File: config.mk
export PLATFORM = ihp-sg13g2
export DESIGN_NAME = slow_tick_gen
export DESIGN_NICKNAME = d
export VERILOG_FILES = /design/src/rtl/slow_tick_gen.sv
export SDC_FILE = /design/constraint.sdc
export NUM_CORES = 1
export LEC_CHECK = 0
export BUFFER_PORTS_ARGS = -buffer_cell sg13g2_buf_2
export CAP_MARGIN = 20
export CORE_MARGIN = 20
export CORE_UTILIZATION = 55
export CTS_BUF_LIST = sg13g2_buf_8
export DETAILED_ROUTE_END_ITERATION = 8
export GPL_ROUTABILITY_DRIVEN = 0
export HOLD_SLACK_MARGIN = 0.02
export PLACE_DENSITY_LB_ADDON = 0.2
export SLEW_MARGIN = 20
export SYNTH_ARGS = -nofsm -noshare
export SYNTH_HDL_FRONTEND = slang
export SYNTH_SLANG_ARGS = --single-unit
File: constraint.sdc
create_clock -name clk -period 2.5 [get_ports clk]
set_clock_uncertainty 0.1 [all_clocks]
set_input_delay 0.125 -clock clk [delete_from_list [all_inputs] [get_ports clk]]
set_output_delay 0.125 -clock clk [all_outputs]
set_load 0.01 [all_outputs]
File: src/rtl/slow_tick_gen.sv
// slow_tick_gen -- slow-rate timing source for the 2-bit slow counter.
//
// Divides the board clock into a square wave `cnt` and a matching one-cycle
// enable `tick` (high in the cycle `cnt` rises). The rate is selectable and
// the generator can free-run or be single-stepped from a debounced button.
//
// Parameters
//   BASE_DIV  : half-period in clk cycles at div_sel=0 (>= 64 for four rates)
//   DB_CYCLES : cycles `step` must hold a new level before it is accepted
//
// Ports
//   clk     in   system clock
//   clr     in   synchronous active-high reset
//   run     in   1 = free-run, 0 = stop/step mode (asynchronous switch)
//   step    in   single-step pushbutton (asynchronous, bouncy)
//   div_sel in   rate select, half-period N = BASE_DIV >> (2*div_sel)
//   cnt     out  divided square wave, registered
//   tick    out  one-cycle pulse in the cycle cnt goes 0->1
//   ticks   out  16-bit wrapping count of ticks (only with the macro below)
//
// Optional build: define SLOW_TICK_GEN_TICK_COUNT_EN to add the `ticks`
// output and its counter. Without it the block has no tick counter.

module slow_tick_gen #(
  parameter int BASE_DIV  = 50_000_000,
  parameter int DB_CYCLES = 1_000_000
) (
  input  logic       clk,
  input  logic       clr,
  input  logic       run,
  input  logic       step,
  input  logic [1:0] div_sel,
  output logic       cnt,
  output logic       tick
`ifdef SLOW_TICK_GEN_TICK_COUNT_EN
  ,
  output logic [15:0] ticks
`endif
);

  localparam int CNT_W = (BASE_DIV > 2) ? $clog2(BASE_DIV) : 1;
  localparam int DB_W  = $clog2(DB_CYCLES + 1);

  typedef enum logic [1:0] {
    S_STOP    = 2'd0,
    S_RUN     = 2'd1,
    S_STEP_HI = 2'd2
  } state_t;

  // Terminal count (N-1) for a rate select. A shift that would give N=0
  // (only possible with an undersized BASE_DIV) is clamped to N=1.
  function automatic logic [CNT_W-1:0] half_period_m1(input logic [1:0] sel);
    int n;
    n = BASE_DIV >> {sel, 1'b0};
    if (n < 1) n = 1;
    return CNT_W'(n - 1);
  endfunction

  logic             run_meta;
  logic             run_sync;
  logic             step_meta;
  logic             step_sync;
  logic             step_db;
  logic [DB_W-1:0]  db_cnt;
  logic             db_done;
  logic             step_edge;

  state_t           state;
  logic [CNT_W-1:0] div_cnt;
  logic [CNT_W-1:0] n_m1;
  logic             boundary;
  logic             tick_set;

  // ---- input synchronizers
  always_ff @(posedge clk) begin
    if (clr) begin
      run_meta  <= 1'b0;
      run_sync  <= 1'b0;
      step_meta <= 1'b0;
      step_sync <= 1'b0;
    end else begin
      run_meta  <= run;
      run_sync  <= run_meta;
      step_meta <= step;
      step_sync <= step_meta;
    end
  end

  // ---- step debounce
  // The count only advances while the synchronized level disagrees with the
  // accepted level; any agreement restarts it.
  assign db_done = (db_cnt == DB_W'(DB_CYCLES - 1));

  // Asserted in the cycle the debounced level is about to load 1, so the
  // FSM reacts on the same edge the debounced value rises.
  assign step_edge = step_sync & ~step_db & db_done;

  always_ff @(posedge clk) begin
    if (clr) begin
      step_db <= 1'b0;
      db_cnt  <= '0;
    end else if (step_sync != step_db) begin
      if (db_done) begin
        step_db <= step_sync;
        db_cnt  <= '0;
      end else begin
        db_cnt <= db_cnt + 1'b1;
      end
    end else begin
      db_cnt <= '0;
    end
  end

  // ---- divider / state machine
  assign boundary = (div_cnt == n_m1);

  // tick is only ever raised together with a 0->1 of cnt: either a step
  // launch from STOP or a rising phase boundary while running.
  always_comb begin
    tick_set = 1'b0;
    case (state)
      S_STOP:  tick_set = ~run_sync & step_edge;
      S_RUN:   tick_set = run_sync & ~cnt & boundary;
      default: tick_set = 1'b0;
    endcase
  end

  always_ff @(posedge clk) begin
    if (clr) begin
      state   <= S_STOP;
      div_cnt <= '0;
      cnt     <= 1'b0;
      tick    <= 1'b0;
      n_m1    <= half_period_m1(div_sel);
    end else begin
      tick <= tick_set;
      case (state)
        S_STOP: begin
          div_cnt <= '0;
          cnt     <= 1'b0;
          // run has priority; a simultaneous step_edge is simply dropped
          if (run_sync) begin
            state <= S_RUN;
            n_m1  <= half_period_m1(div_sel);
          end else if (step_edge) begin
            state <= S_STEP_HI;
            cnt   <= 1'b1;
            n_m1  <= half_period_m1(div_sel);
          end
        end

        S_RUN: begin
          if (!run_sync && !cnt) begin
            state   <= S_STOP;
            div_cnt <= '0;
          end else begin
            div_cnt <= boundary ? '0 : div_cnt + 1'b1;
            if (boundary) begin
              cnt  <= ~cnt;
              n_m1 <= half_period_m1(div_sel);
              // only reachable with cnt=1: the high phase ends as run drops
              if (!run_sync) state <= S_STOP;
            end else if (!run_sync) begin
              // let the current high phase finish instead of cutting it short
              state <= S_STEP_HI;
            end
          end
        end

        S_STEP_HI: begin
          div_cnt <= boundary ? '0 : div_cnt + 1'b1;
          if (boundary) begin
            cnt   <= 1'b0;
            n_m1  <= half_period_m1(div_sel);
            state <= run_sync ? S_RUN : S_STOP;
          end
        end

        default: begin
          state   <= S_STOP;
          div_cnt <= '0;
          cnt     <= 1'b0;
        end
      endcase
    end
  end

`ifdef SLOW_TICK_GEN_TICK_COUNT_EN
  // ---- tick counter, wraps naturally at 16 bits
  always_ff @(posedge clk) begin
    if (clr) begin
      ticks <= '0;
    end else if (tick_set) begin
      ticks <= ticks + 1'b1;
    end
  end
`endif

endmodule

==> metrics, run 1 <==
Syn Area/Cell 18.16 µm²; Sw Share approximately 14%; n_taps 0; via count approximately 2200; Area contributors post-synth dfrbpq_1 (54%), xor2_1 (7.1%), nor2_1 (6.3%), xnor2_1 (5.1%), nand4_1 (3.4%); total track usage roughly 5.8%; Post-DP Area 6207 µm²; fmax approximately 0.57 GHz; slowest stage cell, crit path dfrbpq_1; post-synthesis sequential area ratio between 50% and 60%; grt total ovfl 0; drt total wl 7895 µm; Min Clock Period, post-route ~1.8 ns; cell taking the most area after synthesis dfrbpq_1; share of cells above drive strength 1 around 8.1%; worst skew pair latency 0.22 ns; TNS Setup 0 ns; final net count 413; area delta synth->final 16.75%; status finished, violations left; Sink Count 63; Iteration-0 DRC Markers 94; largest net degree at the start of global routing 17; DR WL/cell ~20 µm; CTS buffer count 17; number of H-tree levels 4; Crit Path Category reg2reg; post-route cell area about 6700 µm²; Max stage delay on crit path 0.24 ns; pwr/cell area between 300 and 400 nW/µm²; clock power share approximately 34%; Clk pin slew, worst setup/hold paths 0.03 ns; crit path cell chain nor2b_1 > and4_1 > nand4_1 > nor3_1 > or3_1 > buf_1 > buf_1 > nor2_1; Max FO, Critical Path 7; Final Hold Fails 0; Synth Instances ~320; max-fanout violation count 1; Die X 142.0 µm; first drt pass iteration count 4; DIE AREA about 20000 µm²; P_int 1911 µW; Worst Tran Pin Value about 0.30 ns; Main synth FF type dfrbpq_1; clock root buffer buf_8; #FFs+latches synth between 60 and 70; total setup buffers inserted after CTS 0; Final setup violation count 0; Synth top area share roughly 54%; top-count cell post-synth dfrbpq_1; CTS tree done; Core Footprint 10000 µm²; vias per cell roughly 5.5; Logic pwr share 2.8%; CP Launch Type flop; vias in the first global route ~2200; max-cap viol count 0; Rows 26; Synth Warn # 1; RSZ-0062 raised after global routing false; HP Class in2reg; first-pass GRT wire length 12880 µm; Final period util between 70% and 80%; worst vdd ir around 3.1 mV; # DRC 0; Pleak 0.2427 µW; initial antenna violation count 0; Initial Util 57.20%; # diodes 0; number of port buffers 7; reg-to-reg slack, setup 0.73 ns; Max-slew headroom around nine tenths; switching power a little over 300 µW; Post-DP HPWL approximately 6000 µm; mapped cell area 5721 µm²; Die Y ~140 µm; CP top delay family simple AND/OR/NAND/NOR gates; Fillers ~470; Worst Path Buf+Inv 2; CP arrival 1.77 ns; Antenna Nets Post-Route 0; clk buf depth 2; Most common cell on crit path buf_1; CP required around 2.5 ns; Synth cell types 30; Inst Count DP about 380; num ports 8; Seq pwr share 63.0%; fin. max-slew vios 0; Util after Layout roughly two thirds; violated checks max-fanout violations; commonest cells in the netlist dfrbpq_1 (63), nor2_1 (50), xor2_1 (28); post-route insts no fill around 400; Worst setup EP type flop
## power groups by stage
stage / Clock [µW] / Sequential, µW / Combinational [µW]
3_5_place_dp: 0 / 1410 / 56.4
6_report: 759 / 1400 / 62.3
5_1_grt: 822 / 1400 / 69.0
4_1_cts: 779 / 1400 / 60.5
3_3_place_gp: 0 / 1410 / 55.3
2_1_floorplan: 0 / 1400 / 48.5
## area by class of cell
class | instances | area [µm²] | area share (%)
clock buffers | 17 | 401.0 | 6.004
clock inverters | 1 | 5.443 | 0.08150
inverters | 11 | 59.88 | 0.8965
multi-input cells | 232 | 2482 | 37.16
flip-flops and latches | 63 | 3086 | 46.21
tie cells | 63 | 457.2 | 6.846
repair buffers | 19 | 186.9 | 2.798
## tightest hold or removal path, stage by stage
cell and delay (ns):
buf_2 0.07, nor2_1 0.05, mux2_1 0.11
## what timing repair did
item | in CTS | in global routing
resized for setup | 0 | 0
hold buffers | 4 | 0
hold endpoints to repair | 5 | 0
## worst paths after layout
| kind | from | to | cells after the start |
|---|---|---|---|
| max | div_cnt[0] | div_cnt[3] | 8 |
| min | div_sel[0] | n_m1[22] | 3 |
| max reg2reg | div_cnt[0] | div_cnt[3] | 8 |
| min reg2reg | step_meta | step_sync | 1 |
## cell families (layout without fill, tap and decap cells)
| logic type | Yosys count | count (layout) | synth area share, % |
|---|---|---|---|
| other cells | 1 | 63 | 0.1269 |
| xor+xnor | 48 | 48 | 12.18 |
| compound gates | 17 | 17 | 2.884 |
| mux | 10 | 10 | 3.172 |
| flops | 63 | 63 | 53.95 |
| buf+inv | 19 | 48 | 2.537 |
| simple gates | 157 | 157 | 25.15 |
## state kept, by name (all words and copies together) (netlist names)
| name | flops |
|---|---|
| div_cnt | 26 |
| db_cnt | 20 |
| n_m1 | 8 |
| state | 2 |
| cnt | 1 |
| run_meta | 1 |
| run_sync | 1 |
| step_db | 1 |
| step_meta | 1 |
| step_sync | 1 |
| tick | 1 |
## metal layers
metal | global-route usage, % | up-vias | share of wire (%) | routed length (µm)
Metal3 | 8.375 | 33 | 39 | 3081
Metal5 | 0 | - | 0 | 0
Metal2 | 15.95 | 967 | 58 | 4610
Metal4 | 0 | 0 | 2.6 | 204
Metal1 | - | 1241 | - | -
## metrics by stage
| stage | hold WS (ns) | total power [µW] | setup slack, ns |
|---|---|---|---|
| 5_1_grt | 0.04381 | 2289 | 0.5319 |
| 4_1_cts | 0.05039 | 2237 | 0.7055 |
| 6_report | 0.06283 | 2220 | 0.7330 |
| 3_5_place_dp | 0.1521 | 1466 | 0.7187 |
| 2_1_floorplan | 0.1151 | 1453 | 1.040 |
| 3_3_place_gp | 0.1485 | 1464 | 0.7995 |
## placed cells by master, fill, tap and decap left out, types with 12 or more instances in the layout
| master | count |
|---|---|
| inv_1 | 12 |
| xnor2_1 | 20 |
| dfrbpq_1 | 63 |
| xor2_1 | 28 |
| nand4_1 | 18 |
| buf_8 | 17 |
| nand3_1 | 14 |
| nand2_1 | 19 |
| tiehi | 63 |
| nor2_1 | 50 |
No activity file was read; power rests on OpenSTA's default activity.
==> inputs of run 2 (changes only) <==
--- a/config.mk
+++ b/config.mk
@@ -5,6 +5,7 @@
 export SDC_FILE = /design/constraint.sdc
 export NUM_CORES = 1
 export LEC_CHECK = 0
+export ABC_AREA = 1
 export BUFFER_PORTS_ARGS = -buffer_cell sg13g2_buf_2
 export CAP_MARGIN = 20
 export CORE_MARGIN = 20
==> constraint.sdc (replaced) <==
create_clock -name clk -period 1.6 [get_ports clk]
set_clock_uncertainty 0.1 [all_clocks]
set_input_delay 0.08 -clock clk [delete_from_list [all_inputs] [get_ports clk]]
set_output_delay 0.08 -clock clk [all_outputs]
set_load 0.01 [all_outputs]
==> metrics, run 2 <==
CTS buffer count 17; grt total ovfl 0; Initial Util ~58%; CP Launch Type flop; number of H-tree levels 4; Syn Area/Cell 15.03 µm²; Top Layer Used Metal5; vias per cell approximately 5.2; Util after Layout around 78%; share of cells above drive strength 1 approximately 18%; # DRC 0; Rows 26; post-layout worst setup margin -0.1102 ns; WL Metal3 between 4000 and 5000 µm; HP Class reg2reg; #FFs+latches synth 63; Worst Hold Launch run_meta; Pleak ~0.19 µW; Reg with most FFs div_cnt; max-cap viol count 0; compound-cell area share of the yosys netlist roughly 6.7%; commonest cells in the netlist nor2_1 (67), dfrbpq_1 (63), inv_1 (57); TNS Setup -0.7293 ns; largest family of logic cells by synthesized area simple AND/OR/NAND/NOR gates; Inst Count DP 510; post-synthesis xor/xnor area fraction ~2.7%; Die X 143.4 µm; # diodes 0; Largest register FFs 26; Max FO, Critical Path 6; Routed Metal4 length around 440 µm; top-count cell post-synth nor2_1; Iteration-0 DRC Markers approximately 210; Antenna Nets Post-Route 0; CTS tree done; cell taking the most area after synthesis dfrbpq_1; Min Clock Period, post-route 1.710 ns; n_taps 0; post-synthesis mux area share 0%; Area contributors post-synth dfrbpq_1 (53%), nor2_1 (8.3%), nor3_1 (6.0%), inv_1 (5.3%), nand2_1 (4.4%); Worst Hold Path Cells 1; Sink Count 63; via count ~3000; Main synth FF type dfrbpq_1; Max-slew headroom about 90%; Final period util 106.9%; initial antenna violation count 0; Core Footprint about 10000 µm²; Synth Instances about 390; max-fanout violation count 1; WL Metal2 roughly 5600 µm; most frequent cells in the layout buf_1 (71), inv_1 (63), tiehi (63), nor2_1 (55), dfrbpq_1 (55); final net count 570; drt total wl 10390 µm; Die Y 143.4 µm; first drt pass iteration count 4; mapped cell area 5879 µm²; num ports 8; CP arrival between 1.5 and 2 ns; Max stage delay on crit path 0.20 ns; Worst Tran Pin Value about 0.24 ns; status finished, violations left; CP required ~1.6 ns; fin. max-slew vios 0; Fillers around 430; Critical R2R Launch div_cnt[11]; clk buf depth 2; number of port buffers 7; largest net degree at the start of global routing 17; area delta synth->final 33.86%; Synth cell types 28; commonest non-fill, non-tap cell in the layout buf_1; fmax between 0.5 and 0.6 GHz; crit path cell chain xor2_1 > nor4_2 > nand2_1 > nor4_2 > nand2_2 > o21ai_1 > nand3b_1 > nand2_2 > buf_8 > nor2_2 > a21oi_2; simple-gate area share of the yosys netlist about 32%; Final setup violation count 14; pwr/cell area roughly 480 nW/µm²; vias in the first global route between 2000 and 3000; post-synthesis sequential area ratio about 53%; Post-DP HPWL about 7200 µm; first-pass GRT wire length between 15000 and 20000 µm; slowest stage cell, crit path dfrbpq_1; Worst setup EP type flop; Synth top area share between 50 and 60%; violated checks max-fanout violations, negative setup slack; Synth Warn # 1; clock root buffer buf_8; CP startpoint div_cnt[11]; RSZ-0062 raised after global routing true; DIE AREA 20560 µm²; Final Hold Fails 0; Crit Path Category reg2reg; total track usage about 7%; worst skew pair latency about 0.23 ns; worst vdd ir a little under 7 mV; DR WL/cell ~18 µm; worst reg2reg path depth 11; Top Registers div_cnt x26, db_cnt x20, n_m1 x8; Clk pin slew, worst setup/hold paths ~0.030 ns; post-route insts no fill around 580
[run 2: cell count changes after synthesis, moves of 14 or more]
| cell | delta |
|---|---|
| inv_1 | +46 |
| nand2_1 | +17 |
| nor2_1 | +17 |
| nor3_1 | +31 |
| xnor2_1 | -14 |
| xor2_1 | -23 |
[run 2: worst paths after layout]
kind	endpoint	slack, ns
worst max-delay path	n_m1[16]	-0.11
worst min-delay path	run_sync	0.16
worst max register to register	n_m1[16]	-0.11
worst min register to register	run_sync	0.16
[run 2: worst max-delay path, delay by kind of cell, from the launching register on]
kind / cells / cell delay, ns
buf+inv: 1 / 0.11
flops: 1 / 0.20
simple gates: 7 / 0.89
compound gates: 2 / 0.14
xor+xnor: 1 / 0.14
[run 2: repair_timing]
action	4_1_cts	5_1_grt
gates resized for setup	5	52
endpoints found under the setup margin	13	46
endpoints found under the hold margin	10	0
pin swaps	3	22
setup buffers	21	15
hold buffers	7	0
[run 2: power breakdown]
group | switching, µW | internal (µW)
clock | 465 | 795
combinational | 153 | 112
sequential | 29.8 | 2190
[run 2: cells by family after synthesis]
group           count (synthesis)
simple gates                  213
flops                          63
buf+inv                        62
compound gates                 41
xor+xnor                       11
other cells                     1
[run 2: area by class of cell]
cell class | instances | area, µm² | area share (%)
Clock inverter | 13 | 70.76 | 0.8992
Clock buffer | 17 | 401.0 | 5.096
Tie cell | 63 | 457.2 | 5.810
Multi-Input combinational cell | 265 | 2624 | 33.34
Inverter | 57 | 330.2 | 4.196
Sequential cell | 63 | 3101 | 39.41
Timing Repair Buffer | 97 | 885.4 | 11.25
[run 2: through the flow]
step                      area [µm²]  worst slack (ns)  hold slack, ns  power (µW)
final                           7869           -0.1102          0.1633        3743
after global routing            7869           -0.2208          0.1707        3857
after CTS                       7586          -0.04859          0.1643        3710
after detailed placement        6819          -0.04519          0.1356        2431
after global placement          6819          -0.01408          0.1348        2425
after floorplan                 6345          -0.05416         0.07013        2362
[run 2: layer usage]
layer	vias to the layer above	track usage, %
Metal5	-	0
Metal4	2	0
Metal3	95	11.22
Metal2	1279	18.30
Metal1	1626	-
==> inputs of run 3 (changes only) <==
--- a/config.mk
+++ b/config.mk
@@ -9,8 +9,7 @@
 export BUFFER_PORTS_ARGS = -buffer_cell sg13g2_buf_2
 export CAP_MARGIN = 20
 export CORE_MARGIN = 20
-export CORE_UTILIZATION = 55
-export CTS_BUF_LIST = sg13g2_buf_8
+export CORE_UTILIZATION = 54
 export DETAILED_ROUTE_END_ITERATION = 8
 export GPL_ROUTABILITY_DRIVEN = 0
 export HOLD_SLACK_MARGIN = 0.02
==> metrics, run 3 (same netlist as run 2, synthesis figures left out) <==
status finished, violations left; violated checks max-fanout violations, negative setup slack; Antenna Nets Post-Route 0; vias per cell 5.291; worst skew pair latency roughly 0.33 ns; Final setup violation count 8; Final Hold Fails 0; number of H-tree levels 4; Routed Metal4 length 544 µm; Clk pin slew, worst setup/hold paths approximately 0.03 ns; CP arrival around 1.9 ns; clk buf depth 2; dpl ws -0.09983 ns; final net count around 570; Iteration-0 DRC Markers approximately 160; DIE AREA approximately 21000 µm²; first drt pass iteration count 4; vias in the first global route ~2900; Pleak 0.1888 µW; CP Launch Type flop; Tot Pwr ~3800 µW; via count approximately 3100; # diodes 0; crit path cell chain nand2_2 > nor3_2 > buf_2 > nand4_1 > nor3_2 > nand3_1 > nor3_2 > nand3_1 > nor3_2 > and2_1 > buf_1 > nor2_2; Most common cell on crit path nor3_2; max-cap viol count 0; fmax between 0.5 and 0.6 GHz; first-pass GRT wire length between 15000 and 20000 µm; CTS buffer count 17; share of cells above drive strength 1 18.93%; Max-slew headroom 91.35%; Reg with most FFs div_cnt; WL Metal3 4251 µm; Max stage delay on crit path 0.21 ns; post-layout worst setup margin -0.1404 ns; Fillers between 400 and 500; pwr/cell area between 400 and 500 nW/µm²; worst vdd ir approximately 12 mV; fin. max-slew vios 0; Min Clock Period, post-route ~1.7 ns; Util after Layout between 70% and 80%; Core Footprint between 10000 and 15000 µm²; Die X approximately 140 µm; commonest non-fill, non-tap cell in the layout buf_1; Max FO, Critical Path 5; Largest register FFs 26; Crit Path Category reg2reg; Post-DP HPWL between 7000 and 8000 µm; n_taps 0; Top Registers div_cnt x26, db_cnt x20, n_m1 x8; CP required 1.71 ns; slowest stage cell, crit path nor3_2; Worst Path Buf+Inv 2; drt total wl 10480 µm; number of port buffers 7; Sink Count between 60 and 70; initial antenna violation count 0; Die Y around 140 µm; Initial Util 57.43%; Worst Tran Pin Value ~0.22 ns; Worst setup EP type flop; CTS tree done; CP top delay family simple AND/OR/NAND/NOR gates; most frequent cells in the layout buf_1 (87), tiehi (63), dfrbpq_1 (57), nor2_1 (54), inv_1 (50); grt total ovfl 0; largest net degree at the start of global routing 17; num ports 8; Top Layer Used Metal4; Rows 26; Final period util 108.8%; # DRC 0; total track usage between 6 and 7%; WL Metal2 ~5700 µm; max-fanout violation count 1; RSZ-0062 raised after global routing true; clock root buffer buf_4; DR WL/cell around 18 µm; area delta synth->final 34.88%; HP Class reg2reg
-- run 3: worst register-to-register path: stages, from the launching register on --
cell and delay (ns):
dfrbpq_2 0.19, nand2_2 0.06, nor3_2 0.09, buf_2 0.11, nand4_1 0.12, nor3_2 0.10
nand3_1 0.12, nor3_2 0.11, nand3_1 0.17, nor3_2 0.21, and2_1 0.14, buf_1 0.08
nor2_2 0.03
-- run 3: final timing paths --
kind	depth (start not counted)	slack [ns]	endpoint	startpoint
setup / recovery	12	-0.14	db_cnt[17]	db_cnt[1]
hold / removal	1	0.16	step_sync	step_meta
setup reg to reg	12	-0.14	db_cnt[17]	db_cnt[1]
hold reg to reg	1	0.16	step_sync	step_meta
-- run 3: metal layers --
metal / GRT usage [%] / vias up
Metal1: - / 1640
Metal2: 17.10 / 1332
Metal3: 10.54 / 102
Metal4: 0.2411 / 0
Metal5: 0 / -
-- run 3: what timing repair did --
action | 4_1_cts | 5_1_grt
endpoints found under the setup margin | 17 | 57
setup buffers | 12 | 23
pin swaps | 5 | 16
endpoints found under the hold margin | 22 | 0
gates resized for setup | 13 | 49
hold buffers | 7 | 0
-- run 3: cell type report --
class	count	area [µm²]	share of cell area, %
Sequential cell	63	3097	39.06
Multi-Input combinational cell	265	2653	33.46
Timing Repair Buffer	101	898.1	11.33
Clock buffer	31	493.5	6.224
Tie cell	63	457.2	5.767
Inverter	57	324.8	4.096
Clock inverter	1	5.443	0.06865
-- run 3: power by group --
group | total [µW] | switching, µW | internal, µW
logic | 259 | 149 | 110
clock network | 1320 | 468 | 852
registers | 2210 | 28.0 | 2180
-- run 3: metrics by stage --
stage          hold WS (ns)  setup TNS [ns]  cell area [µm²]  cells
2_1_floorplan       0.07013         -0.1760             6345    453
3_3_place_gp         0.1327         -0.3271             6791    509
4_1_cts              0.1590         -0.1416             7533    558
5_1_grt              0.1646          -2.291             7929    581
6_report             0.1581         -0.5801             7929    581
3_5_place_dp         0.1363         -0.8073             6791    509
